==> src/rtl/muldiv_unit.sv <==
// Iterative signed/unsigned multiply/divide unit with HI/LO result registers.
// Latency: done is raised at the (WIDTH+1)th edge after start is accepted (1st edge for divide-by-zero).
// Backpressure: start is ignored while busy=1 and in the cycle done=1, so requests are never queued.
// Ports:
//   clk, reset            clock and synchronous active-high reset
//   start, op, a_in, b_in request; op 00 MULT, 01 MULTU, 10 DIV, 11 DIVU
//   busy, done, div_zero  status; done and div_zero are single-cycle pulses
//   hi_out, lo_out        MULT: product upper/lower half; DIV: remainder/quotient
module muldiv_unit #(
  parameter int WIDTH = 32
) (
  input  logic             clk,
  input  logic             reset,
  input  logic             start,
  input  logic [1:0]       op,
  input  logic [WIDTH-1:0] a_in,
  input  logic [WIDTH-1:0] b_in,
  output logic             busy,
  output logic             done,
  output logic             div_zero,
  output logic [WIDTH-1:0] hi_out,
  output logic [WIDTH-1:0] lo_out
);

  localparam int CW = (WIDTH > 1) ? $clog2(WIDTH) : 1;
  localparam int W2 = 2 * WIDTH;

  typedef enum logic [1:0] {S_IDLE, S_RUN, S_FIN} state_t;

  state_t            state_q, state_d;
  logic [CW-1:0]     cnt_q, cnt_d;
  logic [W2-1:0]     acc_q, acc_d;      // mult: {partial, multiplier}; div: {remainder, quotient}
  logic [WIDTH-1:0]  mb_q, mb_d;        // magnitude of b (multiplicand added / divisor)
  logic              is_div_q, is_div_d;
  logic              neg_q, neg_d;      // product/quotient must be negated
  logic              rneg_q, rneg_d;    // remainder takes the dividend's sign
  logic              dz_q, dz_d;
  logic              done_q, done_d;
  logic              div_zero_q, div_zero_d;
  logic [WIDTH-1:0]  hi_q, hi_d;
  logic [WIDTH-1:0]  lo_q, lo_d;

  // Operand conditioning at acceptance; unsigned ops never flag a sign.
  logic             a_neg, b_neg, accept;
  logic [WIDTH-1:0] a_mag, b_mag;
  assign a_neg  = ~op[0] & a_in[WIDTH-1];
  assign b_neg  = ~op[0] & b_in[WIDTH-1];
  assign a_mag  = a_neg ? -a_in : a_in;
  assign b_mag  = b_neg ? -b_in : b_in;
  // A request in the done cycle is dropped; it is taken at the following edge.
  assign accept = (state_q == S_IDLE) && start && !done_q;

  // Shift-add step: conditionally add into the upper half, then shift the whole accumulator right.
  logic [WIDTH:0]  mul_sum;
  logic [W2-1:0]   mul_next;
  assign mul_sum  = {1'b0, acc_q[W2-1:WIDTH]} + {1'b0, (acc_q[0] ? mb_q : {WIDTH{1'b0}})};
  assign mul_next = {mul_sum, acc_q[WIDTH-1:1]};

  // Restoring divide step: shift the next dividend bit into the remainder, subtract if it fits.
  // The shifted remainder needs WIDTH+1 bits; after a successful subtract it is below the divisor again.
  logic [WIDTH:0]   rem_sh;
  logic [WIDTH-1:0] rem_sub;
  logic             div_ge;
  logic [W2-1:0]    div_next;
  assign rem_sh   = acc_q[W2-1:WIDTH-1];
  assign div_ge   = rem_sh >= {1'b0, mb_q};
  assign rem_sub  = rem_sh[WIDTH-1:0] - mb_q;
  assign div_next = div_ge ? {rem_sub, acc_q[WIDTH-2:0], 1'b1}
                           : {rem_sh[WIDTH-1:0], acc_q[WIDTH-2:0], 1'b0};

  // Sign fix-up of the magnitude results.
  logic [W2-1:0]    prod;
  logic [WIDTH-1:0] quo, rem;
  assign prod = neg_q  ? -acc_q : acc_q;
  assign quo  = neg_q  ? -acc_q[WIDTH-1:0] : acc_q[WIDTH-1:0];
  assign rem  = rneg_q ? -acc_q[W2-1:WIDTH] : acc_q[W2-1:WIDTH];

  always_comb begin
    state_d    = state_q;
    cnt_d      = cnt_q;
    acc_d      = acc_q;
    mb_d       = mb_q;
    is_div_d   = is_div_q;
    neg_d      = neg_q;
    rneg_d     = rneg_q;
    dz_d       = dz_q;
    hi_d       = hi_q;
    lo_d       = lo_q;
    done_d     = 1'b0;
    div_zero_d = 1'b0;
    case (state_q)
      S_IDLE: begin
        if (accept) begin
          is_div_d = op[1];
          neg_d    = a_neg ^ b_neg;
          rneg_d   = a_neg;
          mb_d     = b_mag;
          acc_d    = {{WIDTH{1'b0}}, a_mag};
          cnt_d    = '0;
          if (op[1] && (b_in == '0)) begin
            dz_d    = 1'b1;
            state_d = S_FIN;
          end else begin
            dz_d    = 1'b0;
            state_d = S_RUN;
          end
        end
      end
      S_RUN: begin
        acc_d = is_div_q ? div_next : mul_next;
        cnt_d = cnt_q + CW'(1);
        if (cnt_q == CW'(WIDTH - 1)) state_d = S_FIN;
      end
      S_FIN: begin
        done_d     = 1'b1;
        div_zero_d = dz_q;
        if (!dz_q) begin
          if (is_div_q) begin
            hi_d = rem;
            lo_d = quo;
          end else begin
            {hi_d, lo_d} = prod;
          end
        end
        state_d = S_IDLE;
      end
      default: state_d = S_IDLE;
    endcase
  end

  always_ff @(posedge clk) begin
    if (reset) begin
      state_q    <= S_IDLE;
      cnt_q      <= '0;
      acc_q      <= '0;
      mb_q       <= '0;
      is_div_q   <= 1'b0;
      neg_q      <= 1'b0;
      rneg_q     <= 1'b0;
      dz_q       <= 1'b0;
      done_q     <= 1'b0;
      div_zero_q <= 1'b0;
      hi_q       <= '0;
      lo_q       <= '0;
    end else begin
      state_q    <= state_d;
      cnt_q      <= cnt_d;
      acc_q      <= acc_d;
      mb_q       <= mb_d;
      is_div_q   <= is_div_d;
      neg_q      <= neg_d;
      rneg_q     <= rneg_d;
      dz_q       <= dz_d;
      done_q     <= done_d;
      div_zero_q <= div_zero_d;
      hi_q       <= hi_d;
      lo_q       <= lo_d;
    end
  end

  assign busy     = (state_q != S_IDLE);
  assign done     = done_q;
  assign div_zero = div_zero_q;
  assign hi_out   = hi_q;
  assign lo_out   = lo_q;

endmodule

==> config.mk <==
export PLATFORM = ihp-sg13g2
export DESIGN_NAME = muldiv_unit
export DESIGN_NICKNAME = d
export VERILOG_FILES = /design/src/rtl/muldiv_unit.sv
export SDC_FILE = /design/constraint.sdc
export NUM_CORES = 1
export LEC_CHECK = 0
export BUFFER_PORTS_ARGS = -buffer_cell sg13g2_buf_2
export CAP_MARGIN = 10
export CORE_ASPECT_RATIO = 2
export CORE_MARGIN = 20
export CORE_UTILIZATION = 45
export CTS_BUF_LIST = sg13g2_buf_2 sg13g2_buf_4 sg13g2_buf_8
export DETAILED_ROUTE_END_ITERATION = 16
export PLACE_DENSITY = 0.67
export SLEW_MARGIN = 20
export SYNTH_ARGS = -nofsm -noshare
export SYNTH_HDL_FRONTEND = slang
export SYNTH_SLANG_ARGS = --single-unit
==> constraint.sdc <==
create_clock -name clk -period 3 [get_ports clk]
set_input_delay 0.3 -clock clk [delete_from_list [all_inputs] [get_ports clk]]
set_output_delay 0.3 -clock clk [all_outputs]
set_load 0.02 [all_outputs]
Word-level counts from Yosys, hierarchy flattened
Index checks and enable logic that the tools add are counted.

Register bits after elaboration: 173. Input port bits: 69. Output and inout port bits: 67. Logic and storage cells: 65.

$add $sub $neg: 8. Order comparisons: 1. Equality and inequality tests: 5. Multiplexer cells: 20. Bitwise logic cells: 6. Reductions and logical operators: 13.

Operators by type and width (count): 64-bit 2-to-1 mux (4); 32-bit 2-to-1 mux (7); 32-bit negator (4); 64-bit case mux with 2 select lines (1); 64-bit negator (1); 32-bit by 32-bit adder with 33-bit output (1); 33-bit by 32-bit greater-or-equal comparator with 1-bit output (1); 32-bit logical NOT (1); 32-bit subtractor (1); 5-bit case mux with 2 select lines (1); 2-bit AND reduction (4); 2-bit 2-to-1 mux (3); 5-bit by 1-bit adder with 5-bit output (second input constant) (1); 5-bit equality test (second input constant) (1); 5-bit 2-to-1 mux (1); 2-bit inequality test (second input constant) (2); 2-bit case mux with 2 select lines (1); 2-bit nonzero test (2); 1-bit logical AND (3); 1-bit inverter (3); 1-bit AND (2); 2-bit by 1-bit equality test with 1-bit output (second input constant) (1); 2-bit equality test (second input constant) (1); 2-bit logical NOT (1); 4 further kinds (5).

Depth between registers and ports, before layout
Gate-level depths: netlist of run 1.

Depth after elaboration: 5. Mapped depth: 22. Depth with buffers taken out: 15.

Worst setup path after synthesis of run 1
Ideal clock, no wire load.

Path kind: reg-to-reg. Start: reg acc_q[1]. End: reg hi_q[19] (netlist: hi_out[19]). Library setup time: 129 ps. Arrival time: 2572 ps. Slack: 298 ps. Cell stages (with the launch flop): 21. Buffers on the path: 5. Clock period less this slack: 2702 ps. Cells stage by stage: dfrbpq_1 buf_8 nor4_2 nand4_1 nor4_2 nand4_1 nor4_2 nand4_1 or3_1 buf_4 or4_1 buf_4 or3_1 o21ai_1 buf_8 nor2b_2 buf_8 a21oi_2 xor2_1 nor2_2 nor3_1.

Longest elaborated chain between the ends: 3.

Ends and longest elaborated chain: start, declared (RTL line 32) `logic [W2-1:0] acc_q, acc_d;`; start signal, assigned (RTL line 135) `acc_q <= '0;`; start signal, assigned (RTL line 148) `acc_q <= acc_d;`; 64-bit negator (RTL line 74) `assign prod = neg_q ? -acc_q : acc_q;`; 64-bit 2-to-1 mux (RTL line 74); 32-bit 2-to-1 mux (RTL line 118) `if (is_div_q) begin`; end signal, assigned (RTL line 156) `hi_q <= hi_d;`; end, declared (RTL line 40) `logic [WIDTH-1:0] hi_q, hi_d;`.

No other way between the ends. A chain may end at the register's enable or synchronous reset.

Worst setup path after layout of run 1
Start: reg acc_q[0]. End: reg acc_q[58].

Longest elaborated chain between the ends: 4.

Ends and longest elaborated chain: 32-bit 2-to-1 mux (RTL line 56) `assign mul_sum = {1'b0, acc_q[W2-1:WIDTH]} + {1'b0, (acc_q[0] ? mb_q : {WIDTH{1'b0}})};`; 32-bit by 32-bit adder with 33-bit output (RTL line 56); 64-bit 2-to-1 mux (RTL line 110) `acc_d = is_div_q ? div_next : mul_next;`; 64-bit case mux with 2 select lines (RTL line 91) `case (state_q)`.

No other way between the ends.

==> results.cfg, run 1 <==
[power]
p_leak_uw = 1.92
ir_drop_mv = 6.88
powerDensity_mw_per_mm2 = 208

[worst_setup_path]
r2r-start = acc_q[0]
r2r_slack_ns = 0.16
cp.arrival_ns = 3.04
critPathKind = reg2reg
critPathRequiredTime_ns = 3.20
crit_path_max_fanout = 8
ff2ff_path_depth = 18
cp-startpoint = acc_q[0]
endpoint_kind = register
worstSetupStartpointType = register
crit_end = acc_q[58]
r2r-end = acc_q[58]

[sta]
fin_hold_ws_ns = 0.198
drv_fanout = 1
fmax_mhz = 352
fin_crit_ns = 2.84
skew_ns = 0.0139
relSlewSlack_pct = 71.2
worst_pin_slew_ns = 0.723
fin_crit_sh_pct = 94.8
slew_violations = 0
setup_violations = 0
finalHoldViolations = 0

[floorplan]
die-area_mm2 = 0.0837
rows = 91
start_util_pct = 45.9
core_mm2 = 0.0599
taps = 0
die_w_um = 215
die_y_um = 390
io_pins = 136

[place]
placed_cell_area_mm2 = 0.0297
io_buffer_count = 135
dp_hpwl_um = 62400
gp_congestion = 0.545

[synthesis]
synth_area_leader_cell = dfrbpq_1
yosysSeqAreaShare_pct = 30.8
ys_warn_count = 1
ys_types = 35
syn-cell-area_mm2 = 0.0275
netlist_top_cells_area = dfrbpq_1 31%, xnor2_1 8.8%, o21ai_1 7.9%, nor2_1 7.0%, a21oi_1 6.9%
syn_area_per_cell_um2 = 12.4
netlist_instances = 2209
synth_ff_type = dfrbpq_1
synth_seq_cells = 173
netlist.area_leader.share_pct = 30.8

[cells_and_area]
layout_commonest_cell = nor2_1
drive_gt1_share_pct = 9.03
multiInputGateArea_mm2 = 0.0165
post-route-cell-area_mm2 = 0.0310
fillers = 3665
areaGrowthSynthToFinish_pct = 12.8
final_cell_mix = 266 x nor2_1, 238 x o21ai_1, 233 x nand2_1
regArea_mm2 = 0.00848
n_antenna_cell = 0
finish.net_count = 2617

[grt]
grt_pass1_wl_um = 111000
track_usage_pct = 11.9
grt-ovfl-total = 0
grt_max_degree = 17
first_global_vias = 15200
antenna_found_initial = 0

[run_status]
status = finished, violations left
violations = fanout limit

[clock_network]
path_clk_slew_ns = 0.03
cts_tree = done
cts.sinks = 173
cts_max_level = 5
cts_hold_buf = 0
cts_buffers = 49
clk_latency_ns = 0.33
cts_root_buffer = buf_8
clk_path_buf_depth = 3

[run]
cap_violations = 0

[detailed_routing]
drt_iter0_drc = 1565
wl_metal2_um = 38200
wl_um = 74700
drc_errors = 0
ant_nets = 0
wl_metal3_um = 24900
drt-wirelength-per-cell_um = 29.2
drt_pass1_iterations = 5
wl_metal4_um = 11500
vias = 16400
avgViaCountPerCell = 6.42

[hold_path]
holdPathStages = 3
hp-class = in2reg
==> cells in the mapped netlist, drive strengths merged (9+ instances only) <==
cell,count
a21o,25
a21oi,215
a221oi,31
a22oi,56
and2,39
and3,13
buf,273
dfrbpq,173
inv,80
nand2,233
nand2b,53
nand3,38
nand4,20
nor2,268
nor2b,30
nor3,99
nor4,25
o21ai,238
or2,32
or3,12
or4,9
xnor2,167
xor2,64
==> state kept, by name, summed over array words and instances (netlist names), 2 cells and up <==
name	flops
state_q	2
mb_q	32
acc_q	64
cnt_q	5
lo_out	32
hi_out	32
==> critical path: stages (launching register included) <==
cell	delay, ns
dfrbpq_1	0.18
buf_2	0.14
buf_1	0.14
inv_1	0.12
a221oi_1	0.11
a221oi_1	0.32
nor3_1	0.19
nor2_1	0.18
a21oi_1	0.11
or3_1	0.22
buf_1	0.11
a21oi_1	0.11
o21ai_1	0.08
a21oi_1	0.12
nor2_1	0.05
nor3_1	0.14
mux2_1	0.20
mux2_1	0.14
nand4_1	0.07
==> worst min path at each step <==
| stage | end | from | slack (ns) |
|---|---|---|---|
| 2_1_floorplan | div_zero | dz_q | 0.28 |
| 3_3_place_gp | hi_out[7] | hi_out[7] | 0.28 |
| 3_5_place_dp | hi_out[7] | hi_out[7] | 0.29 |
| 4_1_cts | is_div_q | op[1] | 0.16 |
| 5_1_grt | acc_q[10] | a_in[10] | 0.16 |
| 6_report | is_div_q | op[1] | 0.20 |
==> what timing repair did <==
item                                    CTS  global route
setup buffers                             0            10
gates resized for setup                   0             7
endpoints found under the setup margin    0            21
==> cell families after synthesis <==
logic type	synth area share (%)
simple gates	27.0
compound gates	20.1
mux	0.462
other cells	0.0264
flops	30.8
xor+xnor	12.2
buf+inv	9.42
==> power by group <==
group	switching, µW	internal (µW)
Sequential	107	3250
Combinational	713	412
Clock	740	1210
==> per-stage QoR <==
stage                     setup TNS (ns)  setup slack, ns  util [%]  total power (µW)  cells
after floorplan                        0            0.298         -              4160   2381
after global placement                 0           0.0678      49.5              4470   2487
after detailed placement               0           0.0356      49.5              4490   2487
after CTS                              0            0.135      51.5              6440   2549
after global routing            -0.00147         -0.00147      51.7              6690   2559
final                                  0            0.157      51.7              6440   2559
==> metal layers <==
metal   vias to the layer above  share of wire (%)  GRT usage, %
Metal1                     8017                  -             -
Metal2                     7359                 51          31.7
Metal3                     1051                 33          13.9
Metal4                       12                 15          3.85
Metal5                        -              0.071             0
==> final cells by class <==
| type | instances | area share [%] |
|---|---|---|
| Multi-Input combinational cell | 1682 | 53.1 |
| Clock buffer | 49 | 3.73 |
| Clock inverter | 13 | 0.228 |
| Sequential cell | 173 | 27.3 |
| Tie cell | 173 | 4.05 |
| Inverter | 80 | 1.40 |
| Timing Repair Buffer | 389 | 10.2 |
No activity file was read; power rests on OpenSTA's default activity.
==> inputs of run 2 (changes only) <==
--- a/config.mk
+++ b/config.mk
@@ -14,4 +14,5 @@
 export DETAILED_ROUTE_END_ITERATION = 16
 export PLACE_DENSITY = 0.67
+export REMOVE_ABC_BUFFERS = 1
 export SLEW_MARGIN = 20
 export SYNTH_ARGS = -nofsm -noshare
==> constraint.sdc (replaced) <==
create_clock -name clk -period 3 [get_ports clk]
set_input_delay 0.9 -clock clk [delete_from_list [all_inputs] [get_ports clk]]
set_output_delay 0.9 -clock clk [all_outputs]
set_load 0.02 [all_outputs]
==> results.cfg, run 2 (synthesis gave the netlist of run 1 again) <==
[worst_setup_path]
cp_slowest_stage_delay_ns = 0.19
crit_end = lo_out[12]
ff2ff_path_depth = 34
cp.arrival_ns = 3.44
critPathRequiredTime_ns = 3.20
critPathMostFrequentCell = buf_1
worstSetupStartpointType = register
r2r-end = lo_out[12]
path_buf_inv = 26
endpoint_kind = register
r2r-start = acc_q[2]
r2r_slack_ns = -0.25
crit_path_max_fanout = 2
cp.depth = 34
slowest_stage = nor4_2
crit_family = buffers and inverters
cp-startpoint = acc_q[2]
critPathKind = reg2reg

[sta]
worst_pin_slew_ns = 0.484
drv_fanout = 1
fin_crit_ns = 3.25
fin_crit_sh_pct = 108
fin_ws_ns = -0.249
finalHoldViolations = 0
setup_violations = 35
final.setup.tns_ns = -4.79
fmax_mhz = 308
rsz0062_at_grt = true
relSlewSlack_pct = 80.7
slew_violations = 0
skew_ns = 0.00923

[detailed_routing]
ant_nets = 0
avgViaCountPerCell = 6.21
drt-wirelength-per-cell_um = 26.2
wl_um = 70600
drt_pass1_iterations = 5
vias = 16800
drc_errors = 0
drt_iter0_drc = 1289

[place]
gp_congestion = 0.535
dp_cells = 2560
io_buffer_count = 135
dp_hpwl_um = 56600
pre_cts_ws_ns = -0.380

[clock_network]
cts_root_buffer = buf_8
cts_tree = done
clk_latency_ns = 0.33
path_clk_slew_ns = 0.03
clk_path_buf_depth = 3
cts_hold_buf = 0
cts.sinks = 173
cts_max_level = 5
cts_buffers = 49

[floorplan]
die_w_um = 215
die_y_um = 390
taps = 0
io_pins = 136
die-area_mm2 = 0.0837
start_util_pct = 45.9
core_mm2 = 0.0599
rows = 91

[cells_and_area]
layout.cells.non_filler = 2700
fillers = 3639
finish.net_count = 2758
drive_gt1_share_pct = 10.2
areaGrowthSynthToFinish_pct = 17.8
regMostFlops = acc_q
final_cell_mix = 352 x buf_1, 264 x nor2_1, 238 x o21ai_1
largest_reg_flops = 64
layout_commonest_cell = buf_1
n_antenna_cell = 0

[hold_path]
hp-class = reg2reg
holdPathStages = 2
hp-start = hi_out[25]

[grt]
grt_pass1_wl_um = 108000
grt-ovfl-total = 0
track_usage_pct = 11.1
antenna_found_initial = 0
grt_max_degree = 17
first_global_vias = 15600

[power]
ir_drop_mv = 15.7
total_power_uw = 6500
powerDensity_mw_per_mm2 = 200
p_leak_uw = 1.84

[run_status]
status = finished, violations left
violations = fanout limit, setup timing

[run]
cap_violations = 0
## run 2: per-stage QoR
stage | area [µm²] | utilization [%] | hold WS (ns)
2_1_floorplan | 26600 | - | 0.272
3_3_place_gp | 30300 | 50.6 | 0.284
3_5_place_dp | 30300 | 50.6 | 0.287
4_1_cts | 31700 | 53.0 | 0.295
5_1_grt | 32400 | 54.1 | 0.305
6_report | 32400 | 54.1 | 0.291
## run 2: how the worst min path moves through the flow
stage	slack, ns	endpoint
global placement	0.28	hi_out[25]
global route	0.31	hi_out[25]
detailed placement	0.29	hi_out[17]
finish	0.29	hi_out[25]
floorplan	0.27	rneg_q
CTS	0.29	hi_out[25]
## run 2: what timing repair did
| item | in CTS | in global routing |
|---|---|---|
| hold endpoints to repair | 0 | 0 |
| pin swaps | 6 | 30 |
| resized for setup | 1 | 42 |
| setup buffers | 24 | 73 |
| setup endpoints to repair | 15 | 66 |
## run 2: layer usage
metal / wire, µm / track usage, %
Metal5: 8 / 0
Metal4: 7900 / 1.51
Metal3: 26100 / 14.4
Metal2: 36700 / 30.1
## run 2: worst register-to-register path, delay by kind of cell (launching register included)
kind            cells  stage delay (ns)
simple gates        6             0.75
xor+xnor            1             0.13
flops               1             0.18
buf+inv            26             1.95
compound gates      1             0.12
## run 2: power breakdown
part	switching, µW	internal [µW]
clock network	752	1210
logic	717	465
registers	96.1	3250
## run 2: layout make-up
class / instances / area [µm²] / share of cell area (%)
Sequential cell: 173 / 8480 / 26.2
Inverter: 80 / 435 / 1.34
Timing Repair Buffer: 530 / 4410 / 13.6
Multi-Input combinational cell: 1682 / 16600 / 51.2
Tie cell: 173 / 1260 / 3.88
Clock inverter: 13 / 70.8 / 0.218
Clock buffer: 49 / 1160 / 3.57
==> inputs of run 3 (changes only) <==
- clock period: 3 -> 3.29 ns (I/O delays scaled with it)
==> results.cfg, run 3 (synthesis gave the netlist of run 1 again) <==
[worst_setup_path]
worstSetupStartpointType = register
ff2ff_path_depth = 20
r2r-start = acc_q[0]
cp-startpoint = acc_q[0]
r2r-end = hi_out[2]
critPathRequiredTime_ns = 3.48
critPathKind = reg2reg
cp.arrival_ns = 3.28
crit_path_max_fanout = 7
endpoint_kind = register
r2r_slack_ns = 0.19

[detailed_routing]
drt-wirelength-per-cell_um = 26.8
ant_nets = 0
wl_um = 69000
avgViaCountPerCell = 6.27
vias = 16100
drc_errors = 0
drt_pass1_iterations = 5
drt_iter0_drc = 1290

[grt]
grt_max_degree = 17
antenna_found_initial = 0
gr-usage-metal2_pct = 29.6
grt_pass1_wl_um = 107000
metal4_usage_pct = 1.81
track_usage_pct = 11.0
grt-ovfl-total = 0
busiest_layer = Metal2
grt_use_metal3_pct = 14.1
first_global_vias = 15200

[cells_and_area]
fillers = 3657
n_antenna_cell = 0
final_cell_mix = 266 x nor2_1, 238 x o21ai_1, 236 x buf_1
layout.cells.non_filler = 2571
largest_reg_flops = 64
layout_commonest_cell = nor2_1
areaGrowthSynthToFinish_pct = 13.3
drive_gt1_share_pct = 9.22
regArea_mm2 = 0.00848
regMostFlops = acc_q
finish.net_count = 2629
multiInputGateArea_mm2 = 0.0164
post-route-cell-area_mm2 = 0.0312

[power]
ir_drop_mv = 5.62
total_power_uw = 5860
p_leak_uw = 1.91
powerDensity_mw_per_mm2 = 188

[floorplan]
rows = 91
io_pins = 136
die_w_um = 215
taps = 0
core_mm2 = 0.0599
start_util_pct = 45.9
die_y_um = 390
die-area_mm2 = 0.0837

[run]
cap_violations = 0

[sta]
fin_crit_ns = 3.10
fin_crit_sh_pct = 94.1
skew_ns = 0.0126
setup_violations = 0
slew_violations = 0
relSlewSlack_pct = 76.5
fmax_mhz = 323
drv_fanout = 1
final.setup.tns_ns = 0
fin_ws_ns = 0.193
finalHoldViolations = 0
worst_pin_slew_ns = 0.589

[hold_path]
worstHoldEndpoint = hi_out[25]
holdPathStages = 2
hp-start = hi_out[25]
hp-class = reg2reg

[clock_network]
cts_root_buffer = buf_8
cts_max_level = 5
cts_buffers = 49
clk_latency_ns = 0.33
cts_tree = done
path_clk_slew_ns = 0.03
cts.sinks = 173
clk_path_buf_depth = 3
cts_hold_buf = 0

[place]
gp_congestion = 0.532
placed_cell_area_mm2 = 0.0299
io_buffer_count = 135
pre_cts_ws_ns = -0.0972
dp_hpwl_um = 56400
dp_cells = 2506

[run_status]
violations = fanout limit
status = finished, violations left
run 3: cell types whose count changed in the layout (fill, tap and decap cells not counted), sizes merged:
cell	previous run	this run
buf	579	450
run 3: stage by stage:
| step | hold WS, ns | utilization (%) |
|---|---|---|
| 2_1_floorplan | 0.272 | - |
| 3_3_place_gp | 0.285 | 49.9 |
| 3_5_place_dp | 0.288 | 49.9 |
| 4_1_cts | 0.296 | 51.9 |
| 5_1_grt | 0.314 | 52.0 |
| 6_report | 0.291 | 52.0 |
run 3: critical path, cell delays in order, from the launching register on:
cell and delay [ns]:
dfrbpq_1 0.20, nor4_2 0.25, nand4_1 0.13, buf_2 0.12, nor4_2 0.14, nand4_1 0.26
nor4_2 0.16, buf_2 0.14, nand4_1 0.11, buf_2 0.12, or3_1 0.17, or4_1 0.18
or3_1 0.19, o21ai_1 0.11, buf_2 0.14, buf_4 0.13, buf_2 0.11, o21ai_1 0.07
xnor2_1 0.09, nand2_1 0.07, a21oi_1 0.08
run 3: what timing repair did:
item	4_1_cts	5_1_grt
resized for setup	0	5
setup buffers	0	3
endpoints found under the setup margin	0	42
run 3: area by class of cell:
type / instances / share of cell area (%)
multi-input cells: 1682 / 52.8
clock inverters: 13 / 0.227
tie cells: 173 / 4.03
repair buffers: 401 / 10.6
inverters: 80 / 1.40
clock buffers: 49 / 3.71
flip-flops and latches: 173 / 27.2
run 3: how the worst max path moves through the flow:
stage / to / slack [ns] / cells past startpoint
after floorplan: hi_out[19] / -0.61 / 15
after global placement: state_q[1] / -0.07 / 16
after detailed placement: state_q[1] / -0.1 / 16
after CTS: hi_out[29] / 0.1 / 17
after global routing: hi_out[24] / -0.04 / 20
final: hi_out[2] / 0.19 / 20
run 3: per-layer routing:
metal | part of all wire, % | up-vias | wire length (µm)
Metal1 | - | 8040 | -
Metal3 | 37 | 840 | 25200
Metal4 | 11 | 8 | 7470
Metal5 | 0.023 | - | 16
Metal2 | 53 | 7223 | 36300
run 3: power breakdown:
part | switching [µW] | internal [µW]
Combinational | 628 | 378
Clock | 688 | 1100
Sequential | 89.8 | 2970
